File: src/rtl/signed_peak4.sv
// Streaming signed peak detector: tracks the maximum of each WINDOW-sample window
// and holds it on an output handshake. Define SIGNED_PEAK4_INDEX_EN to add O_INDEX.
module signed_peak4 #(
    parameter int WIDTH  = 4,
    parameter int WINDOW = 8
) (
    input  logic                        CLK,
    input  logic                        ASYNCRESET,
    input  logic [WIDTH-1:0]            I,
    input  logic                        VALID,
    output logic                        READY,
    output logic [WIDTH-1:0]            O,
    output logic                        O_VALID,
`ifdef SIGNED_PEAK4_INDEX_EN
    output logic [$clog2(WINDOW)-1:0]   O_INDEX,
`endif
    input  logic                        O_READY
);

    localparam int CW = $clog2(WINDOW);

    typedef enum logic {
        ACCUM,
        HOLD
    } state_t;

    state_t           state;
    logic [CW-1:0]    count;
    logic [WIDTH-1:0] peak;
    logic             accept;
    logic             take_new;
    logic             last;
    logic [WIDTH-1:0] next_peak;
`ifdef SIGNED_PEAK4_INDEX_EN
    logic [CW-1:0]    peak_index;
    logic [CW-1:0]    next_index;
`endif

    // Strict two's-complement greater-than; this is the SGT4 compare primitive.
    function automatic logic sgt(input logic [WIDTH-1:0] a, input logic [WIDTH-1:0] b);
        return $signed(a) > $signed(b);
    endfunction

    assign accept    = VALID && READY;
    assign take_new  = (count == '0) || sgt(I, peak);
    assign last      = (count == CW'(WINDOW - 1));
    assign next_peak = take_new ? I : peak;
`ifdef SIGNED_PEAK4_INDEX_EN
    assign next_index = take_new ? count : peak_index;
`endif

    always_ff @(posedge CLK or posedge ASYNCRESET) begin
        if (ASYNCRESET) begin
            state   <= ACCUM;
            count   <= '0;
            peak    <= '0;
            O       <= '0;
            O_VALID <= 1'b0;
            READY   <= 1'b0;
`ifdef SIGNED_PEAK4_INDEX_EN
            peak_index <= '0;
            O_INDEX    <= '0;
`endif
        end else begin
            case (state)
                ACCUM: begin
                    // READY comes up one edge after reset release and after each output handshake.
                    READY <= 1'b1;
                    if (accept) begin
                        peak <= next_peak;
`ifdef SIGNED_PEAK4_INDEX_EN
                        peak_index <= next_index;
`endif
                        if (last) begin
                            count   <= '0;
                            O       <= next_peak;
                            O_VALID <= 1'b1;
                            READY   <= 1'b0;
                            state   <= HOLD;
`ifdef SIGNED_PEAK4_INDEX_EN
                            O_INDEX <= next_index;
`endif
                        end else begin
                            count <= count + 1'b1;
                        end
                    end
                end
                HOLD: begin
                    if (O_VALID && O_READY) begin
                        O_VALID <= 1'b0;
                        READY   <= 1'b1;
                        state   <= ACCUM;
                    end
                end
                default: state <= ACCUM;
            endcase
        end
    end

endmodule

File: config.mk
export PLATFORM = asap7
export DESIGN_NAME = signed_peak4
export DESIGN_NICKNAME = d
export VERILOG_FILES = /design/src/rtl/signed_peak4.sv
export SDC_FILE = /design/constraint.sdc
export NUM_CORES = 1
export LEC_CHECK = 0
export ABC_AREA = 0
export BUFFER_PORTS_ARGS = -buffer_cell BUFx4_ASAP7_75t_R
export CORE_MARGIN = 1
export CORE_UTILIZATION = 40
export CORNER = BC
export CTS_CLUSTER_SIZE = 40
export DETAILED_ROUTE_END_ITERATION = 16
export SYNTH_ARGS = -nofsm -noshare
export SYNTH_HDL_FRONTEND = slang
export SYNTH_SLANG_ARGS = --single-unit
File: constraint.sdc
# times in ps, capacitances in fF
create_clock -name CLK -period 230 [get_ports CLK]
set_input_delay 23 -clock CLK [delete_from_list [all_inputs] [get_ports CLK]]
set_output_delay 23 -clock CLK [all_outputs]
set_load 5 [all_outputs]
==> results.md, run 1 <==
- Final ANT Viol Nets: 0
- CTS sink cnt: 14
- GR Overflow Total: 0
- CP endpoint kind: flop
- Critical Setup Path Class: reg2reg
- Avg Cell Area, Syn: 0.1574 um^2
- Largest net degree at the start of global routing: 15
- Cell area after synthesis: 10.70 um^2
- Hold WC Path Type: in2reg
- CP Data Arrival Time: 195 ps
- Diode count: 0
- Buffers on Ports: 13
- Core ar.: 24.93 um^2
- GPL Wtd Cong: 0.4859
- GRT Overall Usage: roughly 4.5%
- DR DRC count: 0
- Die Width: slightly above 7 um
- Syn Inst Count: 68
- Seq/Total Area, Yosys: 49.59%
- Setup_tns: 0 ps
- Die Height: 7.172 um
- Yosys cell types: 19
- Non-Filler Instances: roughly 130
- Max-cap viol count: 0
- Total CTS buffers: 3
- Hold_buf cts: 1
- Wirelength per Cell: 1.224 um
- Fraction of layout cells with a size suffix above 1: 35.71%
- Placed Area: 13.56 um^2
- Final instance area: 14.03 um^2
- Iter 0 DRT Violations: 2
- Clock Tree Buf Depth: 2
- Top Ports: 14
- FF-to-FF setup slack: approximately 55 ps
- Worst skew pair latency: ~32 ps
- CTS tree: built
- Headroom to the max-slew limit: 72.85%
- Placed insts: 129
- DIE AREA: 51.44 um^2
- Post-DP HPWL: 122.9 um
- Synth warn: 1
- Max Clock Skew: 2.220 ps
- First-pass GRT wire length: 283 um
- Layout area overhead: 31.06%
- Setup violations, final: 0
- Leakage: 0.007079 uW
- Number of global-route vias before repair: 662
- First-pass DRT Iterations: 2
- H-tree depth: 1
- Clk root buf: BUFx2
- RSZ-0062 raised after global routing: no
- DR vias: ~680
- Worst Tran Pin Value: ~87 ps
- Cell Rows: 18
- Max VDD drop: between 10 and 15 mV
- CP startpoint kind: flop
- Pwr Density: 35,940 mW/mm^2
- Fin nets: 107
- Reg clk slew, reported paths: 19 ps
- Final Slew Violations: 0
- Synthesis-stage register bit count: 14
- Post-CTS setup buffers: 0
- Worst Reg2Reg Path Length in Cells: 5
- Crit share post-route: 75.88%
- Initial Utilization: 42.92%
- Req. time, crit path: ~250 ps
- Outcome: finished, final reports clean
- Final hold viol count: 0
- Min-Delay Path Depth: 3
- Crit path max fanout: 8
- Post-cts sizing count: 0
- Routed WL: 164 um
- Final critical-path required period: approximately 170 ps
- FMAX: 5.730 GHz
- Vias per cell: 5.037
critical path, stage by stage, from the launching register on:
cell         delay [ps]
DFFASRHQNx1          52
AND2x2               21
OR4x2                37
AO31x2               24
NAND2x1              11
OA21x2               17
worst paths after layout:
path                             from       to
min                           O_READY  O_VALID
max                           peak[3]  peak[1]
max in group asynchronous  ASYNCRESET  peak[3]
min in group asynchronous  ASYNCRESET     O[2]
min reg2reg                      O[1]     O[1]
max reg2reg                   peak[3]  peak[1]
Yosys cell counts (all sizes together):
cell type | instances | share of area, %
DFFASRHQN | 14 | 50
INV | 10 | 4.1
NAND2 | 10 | 8.2
OA21 | 10 | 9.5
AOI22 | 6 | 8.2
NOR2 | 3 | 2.5
OR3 | 2 | 1.6
OR4 | 2 | 2.0
XOR2 | 2 | 3.0
AND2 | 1 | 0.82
AND3 | 1 | 0.82
AO21 | 1 | 0.82
AO31 | 1 | 2.2
BUF | 1 | 0.82
MAJ | 1 | 1.2
NAND3 | 1 | 2.7
NOR3 | 1 | 1.5
TIEHI | 1 | 0.41
report_power, final:
part	leakage (uW)	switching (uW)	internal, uW	total [uW]
Clock	0.000283	30.8	37.1	67.9
Combinational	0.00509	119	116	235
Sequential	0.00171	45.2	156	201
sequential cells by signal (all words and copies together) (netlist names):
| register | cells |
|---|---|
| state | 1 |
| count | 3 |
| READY | 1 |
| peak | 4 |
| O | 4 |
| O_VALID | 1 |
placed cells by master, fill, tap and decap left out:
cell type    netlist  final
AND3x1             1      1
NOR3x1             1      1
OR4x1              1      1
TIEHIx1            1     14
AO21x1             1      1
MAJx2              1      1
DFFASRHQNx1       14     14
NOR2x1             3      3
NAND3x2            1      1
INVx1             10     10
AO31x2             1      1
AND2x2             1      1
OR4x2              1      1
XOR2x2             2      2
BUFx8              0      1
OA21x2            10     10
NAND2x1           10     10
OR3x1              2      2
BUFx2              0      4
AOI22x1            6      6
BUFx4              0     13
cell type report:
| class | count | area [um^2] |
|---|---|---|
| Tie cell | 14 | 0.6124 |
| Fill cell | 146 | 10.91 |
| Sequential cell | 14 | 5.307 |
| Clock buffer | 4 | 0.3937 |
| Inverter | 10 | 0.4374 |
| Multi-Input combinational cell | 42 | 4.826 |
| Tap cell | 36 | 1.050 |
| Timing Repair Buffer | 14 | 1.400 |
routing by layer:
layer	GRT usage, %	wire length, um	up-vias	share of wire (%)
M7	0	0	-	0
M6	0	0	0	0
M5	2.620	6	0	3.7
M4	2.233	13	13	7.9
M3	7.799	69	23	42
M2	9.646	74	368	45
M1	-	-	271	-
stage by stage:
stage / util [%] / setup WS [ps] / hold WS, ps / power (uW)
floorplan: - / 63.36 / 18.06 / 392.8
global placement: 54.39 / 59.57 / 35.49 / 438.4
detailed placement: 54.39 / 57.40 / 35.36 / 439.2
CTS: 56.26 / 55.16 / 9.843 / 506.7
global route: 56.26 / 50.14 / 9.102 / 522.9
finish: 56.26 / 55.47 / 10.77 / 504.0
cells by family (layout without fill, tap and decap cells):
logic type / Yosys count / count (layout) / synth area share, %
adder cells (fa/ha/maj): 1 / 1 / 1.226
flip-flops: 14 / 14 / 49.59
other: 1 / 14 / 0.4087
AND/OR/NAND/NOR: 21 / 21 / 20.16
AO/OA/AOI/OAI: 18 / 18 / 20.71
buffers and inverters: 11 / 28 / 4.905
XOR/XNOR: 2 / 2 / 2.997
Power figures use the tool's default switching activity.
==> run 2, diff against run 1 <==
- clock period: 230 -> 150 ps (I/O delays scaled with it)
==> run 2 against run 1 <==
  * Sequential cell count stayed put
  * Critical path depth stayed put
  * Final cell count is 13% higher
  * Count of clock-buffer cells in the layout is 1 lower
  * Critical endpoint is now peak[0]
  * Wire length is 10% higher
  * Die area stayed put
  * Combinational power is 110% higher
  * Total power is 71% higher
  * Clock skew is 0.18 ps lower
  * Design area is 12% higher
  * The run now ends with negative setup slack unresolved
  * Worst setup slack worse by 69 ps
==> results.md, run 2 (synthesis results as in run 1) <==
- Outcome: finished, violations left
- Failing checks: negative setup slack
- Layout area overhead: 46.45%
- Final critical-path required period: 163.3 ps (-11.28 ps)
- Final instance area: 15.67 um^2 (+12%)
- Post-route setup slack: -13.26 ps (-68.72 ps)
- First-pass DRT Iterations: 2 (unchanged)
- Top Ports: 14 (unchanged)
- Fin nets: 125 (+17%)
- Hold slack final: 4.218 ps (-6.555 ps)
- Largest net degree at the start of global routing: 15 (unchanged)
- GPL Wtd Cong: 0.4789 (-1.4%)
- # fillers: 139 (-4.8%)
- CP Data Arrival Time: 183 ps (-12 ps)
- Commonest non-fill, non-tap cell in the layout: BUFx3
- Clk root buf: BUFx2
- Req. time, crit path: 170 ps (-80 ps)
- Final hold viol count: 0 (unchanged)
- NetSw: 323.4 uW (+66%)
- DIE AREA: 51.44 um^2 (unchanged)
- Headroom to the max-slew limit: 72.44% (-0.41 points)
- Crit share post-route: 108.8% (+33 points)
- Die Width: 7.172 um (unchanged)
- DRT M2 WL: 75 um (+1.4%)
- Diode count: 0 (unchanged)
- Post-layout total power: 861.7 uW (+71%)
- RSZ-0062 raised after global routing: yes
- GRT Overall Usage: 5.143% (+0.67 points)
- CP endpoint kind: flop
- Final Slew Violations: 0 (unchanged)
- Max-cap viol count: 0 (unchanged)
- Vias per cell: 5.013 (-0.48%)
- DR DRC count: 0 (unchanged)
- Multi-input logic area: 4.884 um^2 (+1.2%)
- CP startpoint kind: flop
- H-tree depth: 1 (unchanged)
- Clock Tree Buf Depth: 2 (unchanged)
- Die Height: 7.172 um (unchanged)
- Clock share of power: 8.1% (-5.4 points)
- Crit path max fanout: 6 (-2)
- Wirelength per Cell: 1.199 um (-2.1%)
- Buffers on Ports: 13 (unchanged)
- Final ANT Viol Nets: 0 (unchanged)
- WL M3: 84 um (+22%)
- CTS tree: built
- DR vias: 757 (+12%)
- Finished Core Util: 62.87% (+6.6 points)
- Max VDD drop: 18.08 mV (+73%)
- Combinational power share: 58.0% (+11 points)
- Total CTS buffers: 3 (unchanged)
- Post-DP HPWL: 142.3 um (+16%)
- Reg clk slew, reported paths: 18 ps (-2 ps)
- Slowest-stage cell, CP: DFFASRHQNx1
- M4 wire length: 13 um (unchanged)
- CTS sink cnt: 14 (unchanged)
- Largest stage delay on the critical path: 53 ps (+2 ps)
- FMAX: 6.125 GHz (+6.9%)
- Worst skew pair latency: 31 ps (about the same)
- Setup_tns: -96.40 ps (-96.40 ps)
- CP top delay family: simple AND/OR/NAND/NOR gates
- Cells along the critical path: NOR2x1 > OR4x2 > AO31x2 > NAND2x1 > OA21x2
- Cell Rows: 18 (unchanged)
- Buf+Inv Stages, Crit Path: 0 (unchanged)
- Max Clock Skew: 2.036 ps (-0.1843 ps)
- Int Pwr: 538.3 uW (+74%)
- Hold WC Path Type: in2reg
- Worst Tran Pin Value: 88.20 ps (+1.316 ps)
- Routed WL: 181 um (+10%)
- Largest registers: O: 4 flops, peak: 4 flops, count: 3 flops
- Number of global-route vias before repair: 766 (+16%)
- Pwr Density: 54,980 mW/mm^2 (+53%)
- Placed Area: 14.86 um^2 (+9.6%)
- Fraction of layout cells with a size suffix above 1: 46.96% (+11 points)
- Sw Share: 37.53% (-1.2 points)
- GR Overflow Total: 0 (unchanged)
- First-pass GRT wire length: 325 um (+15%)
- Critical Setup Path Class: reg2reg
- Initial Utilization: 42.92% (unchanged)
- Seq pwr share: 33.9% (-6.0 points)
- Core ar.: 24.93 um^2 (unchanged)
- Iter 0 DRT Violations: 30 (+28)
- Setup violations, final: 8 (+8)
- Leakage: 0.008802 uW (+24%)
- Register area: 5.307 um^2 (unchanged)
- Highest-count cells in the layout ignoring fill and taps: BUFx3 (15), DFFASRHQNx1 (14), TIEHIx1 (14)
## run 2: cell count changes in the layout (fill, tap and decap cells not counted)
cell / previous run / this run
BUFx3: 0 / 15
BUFx6f: 0 / 3
BUFx8: 1 / 0
INVx1: 10 / 9
INVx2: 0 / 1
NAND2x1: 10 / 9
NAND2x2: 0 / 1
## run 2: worst reg2reg max path, stage by stage (launching register included)
cell and delay (ps):
DFFASRHQNx1 53, NOR2x1 11, OR4x2 37, AO31x2 23
NAND2x1 11, OA21x2 16
## run 2: area by class of cell
cell class / count / area share [%]
Timing Repair Buffer: 32 / 20.09
Sequential cell: 14 / 33.86
Tie cell: 14 / 3.907
Clock buffer: 3 / 1.395
Inverter: 10 / 2.884
Multi-Input combinational cell: 42 / 31.16
Tap cell: 36 / 6.698
## run 2: worst paths after layout
check                                start        to  slack, ps  cells after the start
worst max-delay path               peak[1]   peak[0]        -13                      5
worst min-delay path                  I[0]      O[0]          4                      3
worst max register to register     peak[1]   peak[0]        -13                      5
worst min register to register        O[2]      O[2]         38                      1
max in group asynchronous       ASYNCRESET  count[1]        127                      2
min in group asynchronous       ASYNCRESET      O[2]          7                      2
## run 2: through the flow
step           setup slack (ps)  instances
4_1_cts                  -13.74        149
3_3_place_gp             -18.18        143
5_1_grt                  -16.93        151
6_report                 -13.26        151
3_5_place_dp             -18.25        143
2_1_floorplan            -15.49         81
## run 2: power by group through the flow
stage | clock, uW | combinational, uW | sequential (uW)
after floorplan | 0 | 301 | 307
after global placement | 0 | 461 | 296
after detailed placement | 0 | 464 | 297
after CTS | 72.1 | 486 | 293
after global routing | 77.8 | 518 | 298
final | 70.0 | 500 | 292
## run 2: what timing repair did
item / CTS / global route
endpoints found under the setup margin: 10 / 9
resized for setup: 2 / 1
pin swaps: 9 / 2
setup buffers: 2 / 2
hold buffers: 1 / 0
endpoints found under the hold margin: 1 / 0
## run 2: metal layers
layer  track usage (%)  share of wire, %  vias to the layer above
M7                   0                 0                        -
M6                   0                 0                        0
M5               2.959               4.4                        0
M4               2.068               7.2                       11
M3               9.623                46                       34
M2               10.82                41                      406
M1                   -                 -                      306
==> run 3, diff against run 2 <==
- CELL_PAD_IN_SITES_DETAIL_PLACEMENT: unset -> 1
- CELL_PAD_IN_SITES_GLOBAL_PLACEMENT: unset -> 1
- PLACE_DENSITY_LB_ADDON: unset -> 0.1
==> run 3 against run 2 <==
  * Non-clock buffer count did not move
  * First-iteration DRC count fell by 93%
  * Final cell count rose by 0.66%
  * The run still ends with negative setup slack unresolved
  * Die area did not move
  * Via count fell by 1.3%
  * Count of clock-buffer cells in the layout rose by 1
  * Critical endpoint is now peak[3]
  * Hold slack got worse by 0.85 ps
==> results.md, run 3 (synthesis results as in run 1) <==
- CP endpoint kind: flop
- Layout area overhead: 47.54%
- Max-cap viol count: 0 (unchanged)
- Clk root buf: BUFx2
- GRT Overall Usage: 5.083% (-0.060 points)
- Post-route setup slack: -15.03 ps (-1.778 ps)
- Cell Rows: 18 (unchanged)
- Worst skew pair latency: 31 ps (about the same)
- Crit share post-route: 110.0% (+1.2 points)
- Post-DP HPWL: 144.4 um (+1.5%)
- Top Ports: 14 (unchanged)
- FMAX: 6.059 GHz (-1.1%)
- First-pass GRT wire length: 319 um (-1.8%)
- Vias per cell: 4.914 (-2.0%)
- Failing checks: negative setup slack
- Setup violations, final: 8 (unchanged)
- First-pass DRT Iterations: 2 (unchanged)
- CP Data Arrival Time: 184 ps (about the same)
- Register area: 5.307 um^2 (unchanged)
- GPL Wtd Cong: 0.4753 (-0.75%)
- Largest registers: O: 4 flops, peak: 4 flops, count: 3 flops
- Diode count: 0 (unchanged)
- Reg clk slew, reported paths: 19 ps (about the same)
- # fillers: 189 (+36%)
- Hold slack final: 3.367 ps (-0.8512 ps)
- Total CTS buffers: 3 (unchanged)
- Worst Tran Pin Value: 85.11 ps (-3.095 ps)
- Die Width: 7.172 um (unchanged)
- Multi-input logic area: 4.826 um^2 (-1.2%)
- Iter 0 DRT Violations: 2 (-93%)
- Worst Reg2Reg Path Length in Cells: 5 (unchanged)
- CP startpoint kind: flop
- Fin nets: 125 (unchanged)
- Core ar.: 24.93 um^2 (unchanged)
- Commonest non-fill, non-tap cell in the layout: BUFx3
- Req. time, crit path: 169 ps (about the same)
- RSZ-0062 raised after global routing: yes
- Setup_tns: -94.26 ps (+2.134 ps)
- Wirelength per Cell: 1.184 um (-1.2%)
- Max VDD drop: 19.07 mV (+5.5%)
- Fraction of layout cells with a size suffix above 1: 46.55% (-0.40 points)
- Number of global-route vias before repair: 756 (-1.3%)
- H-tree depth: 1 (unchanged)
- Leakage: 0.008902 uW (+1.1%)
- Outcome: finished, violations left
- DIE AREA: 51.44 um^2 (unchanged)
- Clock Tree Buf Depth: 2 (unchanged)
- Crit path max fanout: 6 (unchanged)
- Min-Delay Path Depth: 3 (unchanged)
- Highest-count cells in the layout ignoring fill and taps: BUFx3 (15), DFFASRHQNx1 (14), TIEHIx1 (14)
- Buffers on Ports: 13 (unchanged)
- Routed WL: 180 um (-0.55%)
- Final critical-path required period: 165.0 ps (+1.778 ps)
- Final ANT Viol Nets: 0 (unchanged)
- DR vias: 747 (-1.3%)
- CTS sink cnt: 14 (unchanged)
- DR DRC count: 0 (unchanged)
- Die Height: 7.172 um (unchanged)
- Critical Setup Path Class: reg2reg
- Final Slew Violations: 0 (unchanged)
- CTS tree: built
- Largest net degree at the start of global routing: 15 (unchanged)
- Hold WC Path Type: in2reg
- Headroom to the max-slew limit: 73.40% (+0.97 points)
- Pwr Density: 56,390 mW/mm^2 (+2.6%)
- GR Overflow Total: 0 (unchanged)
- Max Clock Skew: 2.243 ps (+0.2076 ps)
- Initial Utilization: 42.92% (unchanged)
- Final hold viol count: 0 (unchanged)
==> run 3: cell count changes in the layout (fill, tap and decap cells not counted), sizes merged <==
cell and delta:
BUF +1
==> run 3: power by group <==
group          switching (uW)  total (uW)  leakage [uW]  internal (uW)
Combinational             225         497       0.00691            272
Clock                    45.6         102      0.000283           56.8
Sequential               51.6         291       0.00171            239
Total                     322         890       0.00890            568
==> run 3: stage by stage <==
step	setup WS [ps]	area (um^2)	power, uW	utilization (%)	std cells
after global placement	-16.13	15.09	775.0	60.53	145
after CTS	-14.07	15.73	893.1	63.10	152
final	-15.03	15.79	890.4	63.33	152
after detailed placement	-16.67	15.09	779.6	60.53	145
after global routing	-18.16	15.79	924.6	63.33	152
after floorplan	-15.49	11.34	607.7	-	81
==> run 3: metal layers <==
layer / GRT usage [%] / up-vias / wire, um
M1: - / 307 / -
M2: 11.32 / 407 / 79
M3: 9.371 / 23 / 81
M4: 1.654 / 10 / 11
M5: 2.790 / 0 / 8
M6: 0 / 0 / 0
M7: 0 / - / 0
==> run 3: final cells by class <==
class	instances	share of cell area (%)
Clock buffer	4	2.493
Multi-Input combinational cell	42	30.56
Inverter	10	2.862
Tap cell	36	6.648
Timing Repair Buffer	32	19.94
Sequential cell	14	33.61
Tie cell	14	3.878
==> run 3: critical path, stage by stage (launching register included) <==
cell,delay [ps]
DFFASRHQNx1,52
NOR2x1,11
OR4x2,38
AO31x2,25
NAND2x1,10
OA21x2,16
==> run 3: timing repair <==
item / in CTS / in global routing
setup buffers: 2 / 0
gates resized for setup: 0 / 1
endpoints found under the hold margin: 1 / 0
pin swaps: 11 / 0
hold buffers: 1 / 0
setup endpoints to repair: 10 / 9
==> run 3: path summary, 6_finish.rpt <==
path / start / end / slack [ps]
worst max-delay path: peak[1] / peak[3] / -15
worst min-delay path: O_READY / O_VALID / 3
worst max register to register: peak[1] / peak[3] / -15
worst min register to register: O[2] / O[2] / 38
max in group asynchronous: ASYNCRESET / peak[1] / 129
min in group asynchronous: ASYNCRESET / O_VALID / 6
